## src/rtl/mac_frame_serializer_if.sv

```systemverilog
// Stream bundle between the MAC array, the frame serializer and the result path.
// The serializer sits on the slave modport; the producer/consumer side uses master.
interface mac_frame_serializer_if #(
    parameter int WIDTH    = 19,
    parameter int CHANNELS = 4
);
    localparam int IDXW = $clog2(CHANNELS);

    logic [WIDTH*CHANNELS-1:0] in_data;
    logic                      in_valid;
    logic                      in_ready;
    logic signed [WIDTH-1:0]   out_data;
    logic [IDXW-1:0]           out_chan;
    logic                      out_last;
    logic                      out_valid;
    logic                      out_ready;
    logic                      overrun;
    logic [7:0]                drop_count;

    modport master (
        output in_data, in_valid, out_ready,
        input  in_ready, out_data, out_chan, out_last, out_valid, overrun, drop_count
    );

    modport slave (
        input  in_data, in_valid, out_ready,
        output in_ready, out_data, out_chan, out_last, out_valid, overrun, drop_count
    );
endinterface

```

## src/rtl/mac_frame_serializer.sv

```systemverilog
// Parallel-to-serial buffer: latches one frame of CHANNELS signed MAC results
// and streams them out one per beat with channel index and end-of-frame flag.
// Frames arriving while busy are dropped and counted, since the MAC array
// cannot be stalled.
module mac_frame_serializer #(
    parameter int WIDTH    = 19,
    parameter int CHANNELS = 4,
    parameter int REVERSE  = 0
) (
    input logic                   clk,
    input logic                   reset,
    mac_frame_serializer_if.slave bus
);
    localparam int IDXW = $clog2(CHANNELS);
    localparam logic [IDXW-1:0] LAST_BEAT = IDXW'(CHANNELS - 1);

    typedef enum logic {IDLE, SEND} state_t;

    state_t                  state, state_n;
    logic [IDXW-1:0]         beat, beat_n;
    logic signed [WIDTH-1:0] data_n;
    logic [IDXW-1:0]         chan_n;
    logic                    last_n;
    logic signed [WIDTH-1:0] frame_in [CHANNELS];
    logic signed [WIDTH-1:0] shadow   [CHANNELS];
    logic                    capture, xfer, drop, last_beat;
    logic [IDXW-1:0]         beat_inc;

    // Maps a beat number onto the channel emitted on that beat.
    function automatic logic [IDXW-1:0] chan_of(input logic [IDXW-1:0] b);
        chan_of = (REVERSE != 0) ? LAST_BEAT - b : b;
    endfunction

    // Split the packed input frame into per-channel words.
    for (genvar c = 0; c < CHANNELS; c++) begin : g_unpack
        assign frame_in[c] = bus.in_data[c*WIDTH +: WIDTH];
    end

    assign last_beat    = (beat == LAST_BEAT);
    assign beat_inc     = beat + IDXW'(1);
    assign bus.out_valid = (state == SEND);
    // Accept a new frame when empty, or when the final beat leaves this cycle.
    assign bus.in_ready = (state == IDLE) || (bus.out_ready && last_beat);
    assign capture      = bus.in_valid && bus.in_ready;
    assign drop         = bus.in_valid && !bus.in_ready;
    assign xfer         = bus.out_valid && bus.out_ready;

    // Next state and next output beat; a capture takes priority so a frame
    // arriving on the last beat follows with no bubble.
    always_comb begin
        state_n = state;
        beat_n  = beat;
        data_n  = bus.out_data;
        chan_n  = bus.out_chan;
        last_n  = bus.out_last;
        if (capture) begin
            state_n = SEND;
            beat_n  = '0;
            chan_n  = chan_of('0);
            data_n  = frame_in[chan_of('0)];
            last_n  = 1'b0;
        end else if (xfer) begin
            if (last_beat) begin
                state_n = IDLE;
            end else begin
                beat_n = beat_inc;
                chan_n = chan_of(beat_inc);
                data_n = shadow[chan_of(beat_inc)];
                last_n = (beat_inc == LAST_BEAT);
            end
        end
    end

    // State, beat counter, output register and overrun bookkeeping.
    always_ff @(posedge clk) begin
        if (reset) begin
            state          <= IDLE;
            beat           <= '0;
            bus.out_data   <= '0;
            bus.out_chan   <= '0;
            bus.out_last   <= 1'b0;
            bus.overrun    <= 1'b0;
            bus.drop_count <= '0;
        end else begin
            state        <= state_n;
            beat         <= beat_n;
            bus.out_data <= data_n;
            bus.out_chan <= chan_n;
            bus.out_last <= last_n;
            if (drop) begin
                bus.overrun <= 1'b1;
                if (bus.drop_count != 8'hff)
                    bus.drop_count <= bus.drop_count + 8'd1;
            end
        end
    end

    // Shadow buffer only changes on an accepted frame; drops leave it alone.
    always_ff @(posedge clk) begin
        if (capture) begin
            for (int c = 0; c < CHANNELS; c++)
                shadow[c] <= frame_in[c];
        end
    end
endmodule
```

## src/flat_wrapper.sv

```systemverilog
// flat-port wrapper written by rule: the top's interface ports become plain ports
module mac_frame_serializer_flat 
#(
    parameter int WIDTH    = 19,
    parameter int CHANNELS = 4,
    parameter int REVERSE  = 0
)
  (clk, reset, bus_in_data, bus_in_valid, bus_out_ready, bus_in_ready, bus_out_data, bus_out_chan, bus_out_last, bus_out_valid, bus_overrun, bus_drop_count);
  mac_frame_serializer_if #(.WIDTH(WIDTH), .CHANNELS(CHANNELS)) bus_i ();
  input logic clk;
  input logic reset;
  input wire logic [$bits(bus_i.in_data)-1:0] bus_in_data;
  input wire logic [$bits(bus_i.in_valid)-1:0] bus_in_valid;
  input wire logic [$bits(bus_i.out_ready)-1:0] bus_out_ready;
  output wire logic [$bits(bus_i.in_ready)-1:0] bus_in_ready;
  output wire logic [$bits(bus_i.out_data)-1:0] bus_out_data;
  output wire logic [$bits(bus_i.out_chan)-1:0] bus_out_chan;
  output wire logic [$bits(bus_i.out_last)-1:0] bus_out_last;
  output wire logic [$bits(bus_i.out_valid)-1:0] bus_out_valid;
  output wire logic [$bits(bus_i.overrun)-1:0] bus_overrun;
  output wire logic [$bits(bus_i.drop_count)-1:0] bus_drop_count;
  assign bus_i.in_data = bus_in_data;
  assign bus_i.in_valid = bus_in_valid;
  assign bus_i.out_ready = bus_out_ready;
  assign bus_in_ready = bus_i.in_ready;
  assign bus_out_data = bus_i.out_data;
  assign bus_out_chan = bus_i.out_chan;
  assign bus_out_last = bus_i.out_last;
  assign bus_out_valid = bus_i.out_valid;
  assign bus_overrun = bus_i.overrun;
  assign bus_drop_count = bus_i.drop_count;
  mac_frame_serializer #(.WIDTH(WIDTH), .CHANNELS(CHANNELS), .REVERSE(REVERSE)) u_core (.clk(clk), .reset(reset), .bus(bus_i));
endmodule
```

## config.mk

```make
export PLATFORM = asap7
export DESIGN_NAME = mac_frame_serializer_flat
export DESIGN_NICKNAME = d
export VERILOG_FILES = /design/src/rtl/mac_frame_serializer_if.sv /design/src/rtl/mac_frame_serializer.sv /design/src/flat_wrapper.sv
export SDC_FILE = /design/constraint.sdc
export NUM_CORES = 1
export LEC_CHECK = 0
export ABC_CLOCK_PERIOD_IN_PS = 450
export BUFFER_PORTS_ARGS = -buffer_cell BUFx4_ASAP7_75t_R
export CAP_MARGIN = 20
export CORE_MARGIN = 0.5
export CORE_UTILIZATION = 40
export CORNER = BC
export CTS_BUF_LIST = BUFx4_ASAP7_75t_R BUFx8_ASAP7_75t_R
export CTS_CLUSTER_DIAMETER = 25
export CTS_CLUSTER_SIZE = 40
export DETAILED_ROUTE_END_ITERATION = 8
export PLACE_DENSITY = 0.72
export SLEW_MARGIN = 5
export SYNTH_ARGS = -nofsm -noshare
export SYNTH_HDL_FRONTEND = slang
export SYNTH_SLANG_ARGS = --single-unit
```

## constraint.sdc

```tcl
# times in ps, capacitances in fF
create_clock -name clk -period 450 [get_ports clk]
set_input_delay 0 -clock clk [delete_from_list [all_inputs] [get_ports clk]]
set_output_delay 0 -clock clk [all_outputs]
set_load 2 [all_outputs]
```

==> results of run 1 <==
## state kept, by name, indices dropped and copies added (netlist names)
register               flops
u_core.shadow             57
u_core.bus.out_valid       1
u_core.bus.out_last        1
u_core.bus.drop_count      8
u_core.bus.overrun         1
u_core.bus.out_chan        2
u_core.bus.out_data       19
## worst min path at each step
stage / from / endpoint / slack [ps] / cells after the start
6_report: bus_in_data[60] / u_core.shadow[3][3]$_DFFE_PP_ / 2 / 5
5_1_grt: bus_in_data[32] / u_core.shadow[1][13]$_DFFE_PP_ / 0.01 / 5
4_1_cts: bus_in_data[59] / u_core.shadow[3][2]$_DFFE_PP_ / -23 / 3
3_5_place_dp: bus_in_data[17] / u_core.bus.out_data[17]$_SDFFE_PP0P_ / 22 / 2
3_3_place_gp: bus_in_data[0] / u_core.bus.out_data[0]$_SDFFE_PP0P_ / 22 / 2
2_1_floorplan: bus_in_data[0] / u_core.bus.out_data[0]$_SDFFE_PP0P_ / 5 / 1
## cell families (layout without fill, tap and decap cells)
| group | count (synthesis) | in the layout |
|---|---|---|
| AND/OR/NAND/NOR | 134 | 134 |
| buffers and inverters | 138 | 435 |
| flip-flops | 89 | 89 |
| AO/OA/AOI/OAI | 153 | 153 |
## final cells by class
class	count	area [µm²]	share of cell area, %
clock buffer	11	1.20	1.33
clock inverter	4	0.350	0.389
inverter	94	4.16	4.61
multi-input combinational	287	28.6	31.8
sequential	89	26.0	28.8
tap	92	2.68	2.98
timing repair buffer	326	27.1	30.1
## cells in the mapped netlist
cell type / count / area share (%)
AND2x2_ASAP7_75t_R: 2 / 0.28
AND3x1_ASAP7_75t_R: 63 / 8.8
AND4x1_ASAP7_75t_R: 8 / 1.3
AND5x1_ASAP7_75t_R: 2 / 0.37
AO211x2_ASAP7_75t_R: 1 / 0.37
AO21x1_ASAP7_75t_R: 76 / 11
AO31x2_ASAP7_75t_R: 1 / 0.37
AO32x1_ASAP7_75t_R: 12 / 2.2
AOI211x1_ASAP7_75t_R: 3 / 0.84
AOI21x1_ASAP7_75t_R: 3 / 0.56
AOI221x1_ASAP7_75t_R: 11 / 3.6
BUFx12f_ASAP7_75t_R: 2 / 0.84
BUFx2_ASAP7_75t_R: 32 / 3.7
BUFx3_ASAP7_75t_R: 6 / 0.84
BUFx4f_ASAP7_75t_R: 1 / 0.19
BUFx6f_ASAP7_75t_R: 3 / 0.70
DFFHQNx1_ASAP7_75t_R: 89 / 41
INVx1_ASAP7_75t_R: 93 / 6.5
INVx4_ASAP7_75t_R: 1 / 0.14
NAND2x1_ASAP7_75t_R: 22 / 3.1
NOR2x1_ASAP7_75t_R: 5 / 0.70
NOR3x1_ASAP7_75t_R: 1 / 0.26
OA211x2_ASAP7_75t_R: 21 / 3.9
OA21x2_ASAP7_75t_R: 24 / 3.9
OAI21x1_ASAP7_75t_R: 1 / 0.19
OR2x2_ASAP7_75t_R: 3 / 0.42
OR3x1_ASAP7_75t_R: 26 / 3.6
OR4x1_ASAP7_75t_R: 2 / 0.33
## where the power goes
group	total, W	internal, W	switching, W	leakage [nW]
Combinational	0.000197	0.000117	0.0000803	39.0
Sequential	0.000359	0.000341	0.0000174	14.1
Clock	0.000173	0.0000688	0.000104	1.17
Total	0.000729	0.000527	0.000202	54.3
## stage by stage
stage / hold slack, ps / util [%]
after global routing: 0.0109 / 58.1
after global placement: 22.4 / 47.2
final: 1.71 / 58.1
after CTS: -23.0 / 54.8
after floorplan: 5.20 / -
after detailed placement: 22.4 / 47.2
## worst min-delay path, stage by stage
cell and delay, ps:
BUFx2_ASAP7_75t_R 10, BUFx4_ASAP7_75t_R 17, BUFx2_ASAP7_75t_R 12, AND3x1_ASAP7_75t_R 11, AO21x1_ASAP7_75t_R 12
## metal layers
metal / wire length [µm] / GRT usage (%) / up-vias / share of wire [%]
M1: - / - / 2333 / -
M2: 565 / 21.8 / 2908 / 40
M3: 694 / 18.2 / 290 / 49
M4: 119 / 2.72 / 61 / 8.4
M5: 34 / 2.35 / 0 / 2.4
M6: 0 / 0 / 0 / 0
M7: 0 / 0 / - / 0
## timing repair
item                                   4_1_cts  5_1_grt
setup buffers                                0        0
hold buffers                               140       71
setup endpoints to repair                    0        0
endpoints found under the hold margin       83       38
==> results.txt, run 1 <==
----------------------------------------------------
[Worst setup path]
  Setup slack of the most critical reg-to-reg path ... 116 ps
  Crit path cell chain ... BUFx3 -> OR2x2 -> OA21x2 -> INVx4 -> NAND2x1 -> BUFx3 -> AO21x1
  Worst setup EP type ... flop
  Largest driver fanout on the critical path ... 73
  Required time at the worst-slack endpoint ... 490 ps
  Buffering stage count on the worst path with inverters included ... 3
  Critical path's top delay family ... buffers and inverters
  Source of the worst register-to-register timing path ... u_core.bus.out_chan[0]$_SDFFE_PP0P_
  Arrival @ worst endpoint ... roughly 370 ps
  Startpoint of the most critical setup path ... u_core.bus.out_chan[0]$_SDFFE_PP0P_
  Path depth of the worst reg2reg path ... 7
  Cell with the largest stage delay on the worst path ... BUFx3_ASAP7_75t_R
  Slowest cell delay on critical path ... 45 ps
  Most common cell on crit path ... BUFx3_ASAP7_75t_R
  Nature of the critical path startpoint ... flop
  Reg-to-reg endpoint ... u_core.shadow[3][4]$_DFFE_PP_
  Startpoint-to-endpoint class of the critical path ... flop to flop
  End point of the critical path ... u_core.shadow[3][4]$_DFFE_PP_
  Number of stages on the worst setup path ... 7

[Detailed routing]
  Starting DRT DRC Count ... slightly below 100
  Total via count in the routed design ... around 5600
  DRC viols ... 0
  Drt wl/cell ... between 1.5 and 2 µm
  Detailed-router iteration count before antenna repair ... 4
  Via density per instance ... 6.19
  Antenna violation net count after detailed routing ... 0
  Total detailed-routing wirelength ... 1410 µm

[Place]
  Worst setup slack before clock tree synthesis ... 130 ps
  Port Buffers ... 112
  Cell count after placement ... 677
  HPWL Detailed ... around 950 µm
  Area after DPL ... 73.1 µm²
  Final weighted congestion in routability-driven placement ... 0.547

[CTS]
  Clock Root Buffer ... BUFx4_ASAP7_75t_R
  Number of sinks handled by clock tree synthesis ... between 80 and 90
  Clock tree buffer depth ... 2
  Clk Latency, worst-skew pair ... 49 ps
  Level count of the clock H-tree ... 3
  CTS tree ... built
  Num CTS Buffers ... 9
  Post-CTS clock slew at the launch and capture registers of the worst setup and hold paths ... 20 ps
  Cells resized by post-CTS repair ... 0

[Logic synthesis]
  Distinct cell type count of the synthesized netlist ... 28
  Compound-gate portion of the synthesized area ... 26.6%
  Syn Inst Count ... 514
  Post-synthesis adder-cell area fraction ... 0%
  Total number of yosys warnings ... 1
  Cell area after technology mapping ... between 60 and 70 µm²
  Synthesized area per cell ... 0.122 µm²
  Number of synthesized register bits ... roughly 90
  Largest family of logic cells by synthesized area ... compound AO/OA/AOI/OAI gates
  Syn Nets ... 594
  Basic-gate share of the synthesized area counting and, or, nand and nor cells ... 19.1%
  Xor and xnor fraction of the mapped netlist area ... 0%
  Share of synthesized area occupied by flip-flops and latches ... ~41%

[Finish]
  Commonest cells after routing, fill and taps aside ... BUFx2_ASAP7_75t_R, BUFx4_ASAP7_75t_R, INVx1_ASAP7_75t_R
  Filler-free cell count of the finished design ... 903
  Number of fill cells in the layout ... 848
  Antenna fix cells ... 0
  Most frequent standard cell in the layout excluding fill and tap cells ... BUFx2_ASAP7_75t_R
  Non-Filler Cell Area, Final ... 90.1 µm²
  Count of nets after finishing ... approximately 900
  Layout-stage area growth over the synthesis result ... 43.7%
  Share of cells above drive strength 1 ... 48.6%

[Timing]
  Setup Total Neg Slack ... 0 ps
  Max-slew violation total from the final report ... 0
  Portion of the clock cycle consumed by the worst path in the final layout ... 74.2%
  Hold Fails Final Rpt ... 0
  Worst rel slew slack ... 58.6%
  Measured slew at the worst slew-check pin ... 133 ps
  Peak clock frequency supported by timing ... between 2 and 3 GHz
  Setup-failing EPs final ... 0
  Final setup margin ... 116 ps
  Worst-case clock skew ... 3.07 ps
  Post-layout minimum cycle time ... 334 ps
  Setup repair after global routing missed its margin ... false

[Run status]
  Status ... finished, final reports clean

[Floorplan]
  Vert. Die Dim ... 13.5 µm
  Rows ... between 40 and 50
  Core ar. ... 155 µm²
  Die Width ... approximately 14 µm
  Total Die Area ... 183 µm²
  Starting Density ... ~40%
  I/O pin count ... 113

[Power and ir drop]
  Total power divided by cell area ... 8090 nW/µm²
  Leak Pwr ... roughly 54 nW
  Power consumption ... 0.000729 W
  Worst IR Drop VDD ... ~2600 µV

[Global routing]
  Global-route usage over all layers ... 9.27%
  First-pass GRT wire length ... 2190 µm
  Aggregate global routing overflow ... 0
  Vias in the first global route ... 4984
  Maximum number of pins on one net before global-route repair ... between 70 and 80

[Worst hold path]
  Type of the worst min-delay path ... primary input to flop

[Flow run]
  Max capacitance violation total ... 0

----------------------------------------------------
(Power assumes the default switching activity.)
==> run 2: changes to the inputs <==
--- a/config.mk
+++ b/config.mk
@@ -5,7 +5,7 @@
 export SDC_FILE = /design/constraint.sdc
 export NUM_CORES = 1
 export LEC_CHECK = 0
-export ABC_CLOCK_PERIOD_IN_PS = 450
+export ABC_CLOCK_PERIOD_IN_PS = 325
 export BUFFER_PORTS_ARGS = -buffer_cell BUFx4_ASAP7_75t_R
 export CAP_MARGIN = 20
 export CORE_MARGIN = 0.5
==> constraint.sdc (replaced) <==
# times in ps, capacitances in fF
create_clock -name clk -period 325 [get_ports clk]
set_input_delay 0 -clock clk [delete_from_list [all_inputs] [get_ports clk]]
set_output_delay 0 -clock clk [all_outputs]
set_load 2 [all_outputs]
==> run 2 against run 1 <==
Against the previous run: non-clock buffer count increased by 5; power rose by 38%; clock power increased by 34%; clock skew increased by 0.14 ps; cell count is 0.66% higher; clock-buffer cell count did not move; setup slack lost 81 ps; highest routed layer unchanged; largest power group unchanged; register-to-register slack lost 63 ps; critical path depth shrank 2.
==> results.txt, run 2 (synthesis results as in run 1) <==
----------------------------------------------------
[Worst setup path]
  Slowest cell delay on critical path ... 49 ps (+4 ps)
  Reg-to-reg endpoint ... u_core.shadow[3][15]$_DFFE_PP_
  Worst setup EP type ... output pin
  Buffering stage count on the worst path with inverters included ... 4 (+1)
  Required time at the worst-slack endpoint ... 325 ps (-165 ps)
  Path depth of the worst reg2reg path ... 6 (-1)
  Critical path's top delay family ... buffers and inverters
  Largest driver fanout on the critical path ... 38 (-48%)
  Cell with the largest stage delay on the worst path ... DFFHQNx1_ASAP7_75t_R
  Nature of the critical path startpoint ... flop
  Source of the worst register-to-register timing path ... u_core.bus.out_valid$_SDFFE_PP0P_
  Arrival @ worst endpoint ... 290 ps (-84 ps)
  Startpoint-to-endpoint class of the critical path ... flop to output pin
  Crit path cell chain ... INVx1 -> OA21x2 -> INVx4 -> BUFx3 -> BUFx4
  Setup slack of the most critical reg-to-reg path ... 53 ps (-63 ps)

[Detailed routing]
  Routed M2 length ... 547 µm (-3.2%)
  Total detailed-routing wirelength ... 1400 µm (-0.78%)
  Length of routed M3 wiring ... 694 µm (unchanged)
  Via density per instance ... 6.28 (+1.3%)
  DRC viols ... 0 (unchanged)
  Detailed-router iteration count before antenna repair ... 4 (unchanged)
  Drt wl/cell ... 1.54 µm (-1.4%)
  Total via count in the routed design ... 5704 (+2.0%)
  Antenna violation net count after detailed routing ... 0 (unchanged)
  Wire length on M4 ... 129 µm (+8.4%)
  Starting DRT DRC Count ... 141 (+45%)

[Timing]
  Post-layout minimum cycle time ... 290 ps
  Hold Fails Final Rpt ... 0 (unchanged)
  Final setup margin ... 34.7 ps (-81.3 ps)
  Peak clock frequency supported by timing ... between 3 and 4 GHz
  Worst rel slew slack ... 42.4% (-16 points)
  Max-slew violation total from the final report ... 0 (unchanged)
  Worst-case clock skew ... 3.21 ps (+0.136 ps)
  Setup-failing EPs final ... 0 (unchanged)
  Measured slew at the worst slew-check pin ... 184 ps (+51.8 ps)
  Setup Total Neg Slack ... 0 ps (unchanged)
  Setup repair after global routing missed its margin ... false
  Portion of the clock cycle consumed by the worst path in the final layout ... 89.3%

[Global routing]
  First-pass GRT wire length ... 2220 µm (+1.2%)
  Global-route usage over all layers ... 9.41% (+0.14 points)
  Maximum number of pins on one net before global-route repair ... 77 (unchanged)
  Aggregate global routing overflow ... 0 (unchanged)
  Vias in the first global route ... 5028 (+0.88%)

[Floorplan]
  Starting Density ... 40.5% (unchanged)
  Total Die Area ... 183 µm² (unchanged)
  Core ar. ... 155 µm² (unchanged)
  Die Width ... 13.5 µm (unchanged)
  Vert. Die Dim ... 13.5 µm (unchanged)
  I/O pin count ... 113 (unchanged)
  Rows ... 46 (unchanged)

[Power and ir drop]
  Power consumption ... 0.00100 W (+38%)
  Total power divided by cell area ... 11100 nW/µm² (+37%)
  Leak Pwr ... 54.4 nW (+0.35%)
  Worst IR Drop VDD ... 3320 µV (+28%)

[Finish]
  Count of nets after finishing ... 892 (+0.56%)
  Flip-flop count of the largest register after layout ... 57 (unchanged)
  Most frequent standard cell in the layout excluding fill and tap cells ... BUFx2_ASAP7_75t_R
  Commonest cells after routing, fill and taps aside ... BUFx2_ASAP7_75t_R, BUFx4_ASAP7_75t_R, INVx1_ASAP7_75t_R
  Filler-free cell count of the finished design ... 909 (+0.66%)
  Share of cells above drive strength 1 ... 49.0% (+0.38 points)
  Antenna fix cells ... 0 (unchanged)
  Leading registers by flop count ... u_core.shadow x57, u_core.bus.out_data x19, u_core.bus.drop_count x8
  Non-Filler Cell Area, Final ... 90.4 µm² (+0.37%)
  Layout-stage area growth over the synthesis result ... 44.2%
  Largest Register ... u_core.shadow

[CTS]
  CTS tree ... built
  Number of sinks handled by clock tree synthesis ... 89 (unchanged)
  Setup Buffers After CTS ... 0 (unchanged)
  Clk Latency, worst-skew pair ... 48 ps (about the same)
  Post-CTS clock slew at the launch and capture registers of the worst setup and hold paths ... 20 ps (about the same)
  Level count of the clock H-tree ... 3 (unchanged)
  Num CTS Buffers ... 9 (unchanged)
  Clock tree buffer depth ... 2 (unchanged)
  Clock Root Buffer ... BUFx4_ASAP7_75t_R

[Run status]
  Status ... finished, final reports clean

[Worst hold path]
  Type of the worst min-delay path ... primary input to flop
  Worst min-delay path endpoint ... u_core.shadow[2][6]$_DFFE_PP_
  Critical hold path startpoint ... bus_in_data[44]
  Min-Delay Path Depth ... 5 (unchanged)

[Place]
  Area after DPL ... 73.2 µm² (+0.12%)
  Final weighted congestion in routability-driven placement ... 0.560 (+2.2%)
  Worst setup slack before clock tree synthesis ... 66.4 ps (-63.4 ps)
  HPWL Detailed ... 955 µm (+0.48%)
  Port Buffers ... 112 (unchanged)
  Cell count after placement ... 678 (+0.15%)

[Flow run]
  Max capacitance violation total ... 0 (unchanged)

----------------------------------------------------
## run 2: cell count changes in the layout (fill, tap and decap cells not counted)
cell               change
BUFx3_ASAP7_75t_R      +1
BUFx8_ASAP7_75t_R      -1
INVx4_ASAP7_75t_R      -1
BUFx4_ASAP7_75t_R      +1
BUFx2_ASAP7_75t_R      +4
INVx2_ASAP7_75t_R      +2
## run 2: layout make-up
type,instances,area [µm²]
repair buffers,331,27.5
flip-flops and latches,89,26.0
clock inverters,5,0.379
well taps,92,2.68
inverters,94,4.16
clock buffers,11,1.12
fillers,836,64.5
multi-input cells,287,28.6
## run 2: what timing repair did
item | CTS | global route
hold buffers | 140 | 75
endpoints found under the hold margin | 83 | 42
resized for setup | 0 | 0
## run 2: through the flow
| stage | utilization (%) | hold slack [ps] |
|---|---|---|
| 5_1_grt | 58.3 | -0.406 |
| 3_3_place_gp | 47.3 | 22.4 |
| 6_report | 58.3 | 2.15 |
| 3_5_place_dp | 47.3 | 22.4 |
| 4_1_cts | 54.8 | -22.9 |
| 2_1_floorplan | - | 5.20 |
## run 2: where the power goes
part	switching [W]	total, W	internal, W
logic	0.000113	0.000276	0.000163
registers	0.0000232	0.000496	0.000472
clock network	0.000143	0.000231	0.0000888
total	0.000279	0.00100	0.000725
## run 2: metal layers
| metal | share of wire, % | GRT usage, % |
|---|---|---|
| M7 | 0 | 0 |
| M5 | 2.2 | 1.98 |
| M4 | 9.2 | 3.27 |
| M3 | 50 | 19.1 |
| M2 | 39 | 21.3 |
| M6 | 0 | 0 |
## run 2: worst register-to-register path: stages (launching register included)
cell and delay, ps:
DFFHQNx1_ASAP7_75t_R 49, INVx1_ASAP7_75t_R 33, OA21x2_ASAP7_75t_R 34, INVx4_ASAP7_75t_R 24, NAND2x1_ASAP7_75t_R 28, BUFx3_ASAP7_75t_R 46, AO21x1_ASAP7_75t_R 50
## run 2: worst max path at each step
| stage | startpoint | endpoint | slack (ps) | cells after the start |
|---|---|---|---|---|
| 2_1_floorplan | u_core.bus.out_chan[0]$_SDFFE_PP0P_ | u_core.shadow[1][0]$_DFFE_PP_ | 139 | 9 |
| 3_3_place_gp | u_core.bus.out_valid$_SDFFE_PP0P_ | u_core.bus.out_data[12]$_SDFFE_PP0P_ | 68 | 6 |
| 3_5_place_dp | u_core.bus.out_valid$_SDFFE_PP0P_ | u_core.bus.out_data[12]$_SDFFE_PP0P_ | 66 | 6 |
| 4_1_cts | u_core.bus.out_valid$_SDFFE_PP0P_ | bus_in_ready | 49 | 5 |
| 5_1_grt | u_core.bus.out_valid$_SDFFE_PP0P_ | bus_in_ready | 25 | 5 |
| 6_report | u_core.bus.out_valid$_SDFFE_PP0P_ | bus_in_ready | 35 | 5 |
==> run 3: changes to the inputs <==
--- a/config.mk
+++ b/config.mk
@@ -8,13 +8,13 @@
 export ABC_CLOCK_PERIOD_IN_PS = 325
 export BUFFER_PORTS_ARGS = -buffer_cell BUFx4_ASAP7_75t_R
 export CAP_MARGIN = 20
-export CORE_MARGIN = 0.5
+export CORE_MARGIN = 1.5
 export CORE_UTILIZATION = 40
 export CORNER = BC
-export CTS_BUF_LIST = BUFx4_ASAP7_75t_R BUFx8_ASAP7_75t_R
 export CTS_CLUSTER_DIAMETER = 25
 export CTS_CLUSTER_SIZE = 40
 export DETAILED_ROUTE_END_ITERATION = 8
+export GPL_TIMING_DRIVEN = 0
 export PLACE_DENSITY = 0.72
 export SLEW_MARGIN = 5
 export SYNTH_ARGS = -nofsm -noshare
==> run 3 against run 2 <==
Against the previous run: cell area rose by 2.9%; fmax rose by 34%; flip-flop and latch count unchanged; critical path depth is 2 higher; global-route usage is 1.1 points lower; register-to-register slack better by 57 ps; largest power group unchanged.
==> results.txt, run 3 (synthesis results as in run 1) <==
----------------------------------------------------
[Finish]
  Share of cells above drive strength 1 ... 50.4% (+1.4 points)
  Leading registers by flop count ... u_core.shadow x57, u_core.bus.out_data x19, u_core.bus.drop_count x8
  Number of fill cells in the layout ... 715 (-14%)
  Commonest cells after routing, fill and taps aside ... BUFx2_ASAP7_75t_R, BUFx4_ASAP7_75t_R, INVx1_ASAP7_75t_R
  Antenna fix cells ... 0 (unchanged)
  Layout-stage area growth over the synthesis result ... 48.3%
  Flip-flop count of the largest register after layout ... 57 (unchanged)
  Largest Register ... u_core.shadow
  Filler-free cell count of the finished design ... 930 (+2.3%)
  Count of nets after finishing ... 916 (+2.7%)
  Most frequent standard cell in the layout excluding fill and tap cells ... BUFx2_ASAP7_75t_R

[Floorplan]
  I/O pin count ... 113 (unchanged)
  Core ar. ... 152 µm² (-2.2%)
  Die Width ... 15.5 µm (+15%)
  Total Die Area ... 241 µm² (+32%)
  Vert. Die Dim ... 15.5 µm (+15%)
  Rows ... 45 (-2.2%)
  Starting Density ... 41.4% (+0.90 points)

[Timing]
  Post-layout minimum cycle time ... 217 ps (-73.4 ps)
  Worst-case clock skew ... 2.72 ps (-0.495 ps)
  Setup repair after global routing missed its margin ... false
  Peak clock frequency supported by timing ... 4.61 GHz (+34%)
  Worst rel slew slack ... 85.7% (+43 points)
  Hold Fails Final Rpt ... 0 (unchanged)
  Setup Total Neg Slack ... 0 ps (unchanged)
  Measured slew at the worst slew-check pin ... 45.8 ps (-139 ps)
  Max-slew violation total from the final report ... 0 (unchanged)
  Portion of the clock cycle consumed by the worst path in the final layout ... 66.8% (-23 points)
  Setup-failing EPs final ... 0 (unchanged)

[CTS]
  Level count of the clock H-tree ... 3 (unchanged)
  Post-CTS clock slew at the launch and capture registers of the worst setup and hold paths ... 19 ps (about the same)
  Number of sinks handled by clock tree synthesis ... 89 (unchanged)
  Clk Latency, worst-skew pair ... 48 ps (about the same)
  CTS tree ... built
  Clock tree buffer depth ... 2 (unchanged)
  Num CTS Buffers ... 9 (unchanged)
  Setup Buffers After CTS ... 0 (unchanged)
  Clock Root Buffer ... BUFx4_ASAP7_75t_R

[Power and ir drop]
  Worst IR Drop VDD ... 3050 µV (-8.0%)
  Leak Pwr ... 57.2 nW (+5.1%)
  Total power divided by cell area ... 11300 nW/µm² (+1.6%)

[Detailed routing]
  Detailed-router iteration count before antenna repair ... 4 (unchanged)
  Starting DRT DRC Count ... 93 (-34%)
  Total via count in the routed design ... 5842 (+2.4%)
  Routed M2 length ... 633 µm (+16%)
  Drt wl/cell ... 1.80 µm (+17%)
  DRC viols ... 0 (unchanged)
  Wire length on M4 ... 143 µm (+11%)
  Antenna violation net count after detailed routing ... 0 (unchanged)
  Via density per instance ... 6.28 (+0.11%)
  Total detailed-routing wirelength ... 1670 µm (+19%)
  Length of routed M3 wiring ... 829 µm (+19%)

[Worst setup path]
  Largest driver fanout on the critical path ... 10 (-74%)
  Setup slack of the most critical reg-to-reg path ... 110 ps (+57 ps)
  Nature of the critical path startpoint ... flop
  Required time at the worst-slack endpoint ... 325 ps (about the same)
  Path depth of the worst reg2reg path ... 8 (+2)
  Startpoint-to-endpoint class of the critical path ... flop to output pin
  Arrival @ worst endpoint ... 217 ps (-73 ps)
  Source of the worst register-to-register timing path ... u_core.bus.out_chan[1]$_SDFFE_PP0P_
  Worst setup EP type ... output pin
  Reg-to-reg endpoint ... u_core.bus.out_data[12]$_SDFFE_PP0P_

[Global routing]
  Aggregate global routing overflow ... 0 (unchanged)
  Maximum number of pins on one net before global-route repair ... 14 (-82%)
  Global-route usage over all layers ... 8.28% (-1.1 points)
  First-pass GRT wire length ... 2620 µm (+18%)
  Vias in the first global route ... 5486 (+9.1%)

[Run status]
  Status ... finished, final reports clean

[Place]
  Port Buffers ... 111 (-0.89%)
  Final weighted congestion in routability-driven placement ... 0.549 (-2.0%)
  HPWL Detailed ... 1210 µm (+27%)
  Cell count after placement ... 715 (+5.5%)

[Worst hold path]
  Critical hold path startpoint ... bus_in_data[42]
  Min-Delay Path Depth ... 5 (unchanged)
  Worst min-delay path endpoint ... u_core.shadow[2][4]$_DFFE_PP_
  Type of the worst min-delay path ... primary input to flop

[Flow run]
  Max capacitance violation total ... 0 (unchanged)

----------------------------------------------------
==> run 3: cell types whose count changed in the layout (fill, tap and decap cells not counted), moves of 2 or more <==
cell	change
BUFx6f_ASAP7_75t_R	+3
BUFx4f_ASAP7_75t_R	+3
BUFx12_ASAP7_75t_R	+2
BUFx3_ASAP7_75t_R	+2
BUFx2_ASAP7_75t_R	+18
BUFx12f_ASAP7_75t_R	+2
INVx2_ASAP7_75t_R	-2
BUFx4_ASAP7_75t_R	-3
==> run 3: layout make-up <==
type | instances | area [µm²] | share of cell area, %
plain buffers | 44 | 3.94 | 4.23
clock buffers | 14 | 1.69 | 1.82
clock inverters | 1 | 0.0729 | 0.0784
inverters | 94 | 4.16 | 4.47
multi-input cells | 287 | 28.6 | 30.8
flip-flops and latches | 89 | 26.0 | 27.9
well taps | 90 | 2.62 | 2.82
repair buffers | 311 | 25.9 | 27.9
==> run 3: metrics by stage <==
step,power [W],setup WS [ps],area (µm²),hold slack [ps],util (%)
6_report,0.00105,108,93.0,1.79,61.4
5_1_grt,0.00108,98.7,93.0,-0.0445,61.4
4_1_cts,0.00103,109,89.1,-22.8,58.8
3_5_place_dp,0.000742,123,76.6,22.4,50.6
3_3_place_gp,0.000740,125,76.6,22.4,50.6
2_1_floorplan,0.000668,139,62.7,5.20,-
==> run 3: timing repair <==
item,4_1_cts,5_1_grt
hold endpoints to repair,81,41
setup endpoints to repair,0,0
gates resized for setup,0,0
hold buffers,147,53
==> run 3: critical path: stages (launching register included) <==
cell,delay (ps)
DFFHQNx1_ASAP7_75t_R,54
OR2x2_ASAP7_75t_R,24
OA21x2_ASAP7_75t_R,17
BUFx6f_ASAP7_75t_R,15
INVx4_ASAP7_75t_R,7
BUFx12f_ASAP7_75t_R,15
BUFx4f_ASAP7_75t_R,14
BUFx4_ASAP7_75t_R,18
==> run 3: metal layers <==
metal	GRT usage (%)	part of all wire, %	up-vias
M1	-	-	2391
M2	17.6	38	3071
M3	17.1	50	316
M4	2.60	8.6	64
M5	2.73	4.0	0
M6	0	0	0
M7	0	0	-
==> run 3: power by group <==
| group | switching [W] | total, W | internal (W) |
|---|---|---|---|
| clock network | 0.000137 | 0.000265 | 0.000128 |
| logic | 0.000116 | 0.000286 | 0.000170 |
| registers | 0.0000247 | 0.000498 | 0.000473 |
==> run 3: worst max-delay path by stage <==
stage                                         from                              endpoint  cells past startpoint
3_3_place_gp   u_core.bus.out_chan[1]$_SDFFE_PP0P_  u_core.bus.out_data[12]$_SDFFE_PP0P_                      7
3_5_place_dp   u_core.bus.out_chan[1]$_SDFFE_PP0P_  u_core.bus.out_data[12]$_SDFFE_PP0P_                      7
4_1_cts        u_core.bus.out_chan[1]$_SDFFE_PP0P_                          bus_in_ready                      7
6_report       u_core.bus.out_chan[1]$_SDFFE_PP0P_                          bus_in_ready                      7
5_1_grt        u_core.bus.out_chan[1]$_SDFFE_PP0P_                          bus_in_ready                      7
2_1_floorplan  u_core.bus.out_chan[0]$_SDFFE_PP0P_         u_core.shadow[1][0]$_DFFE_PP_                      9
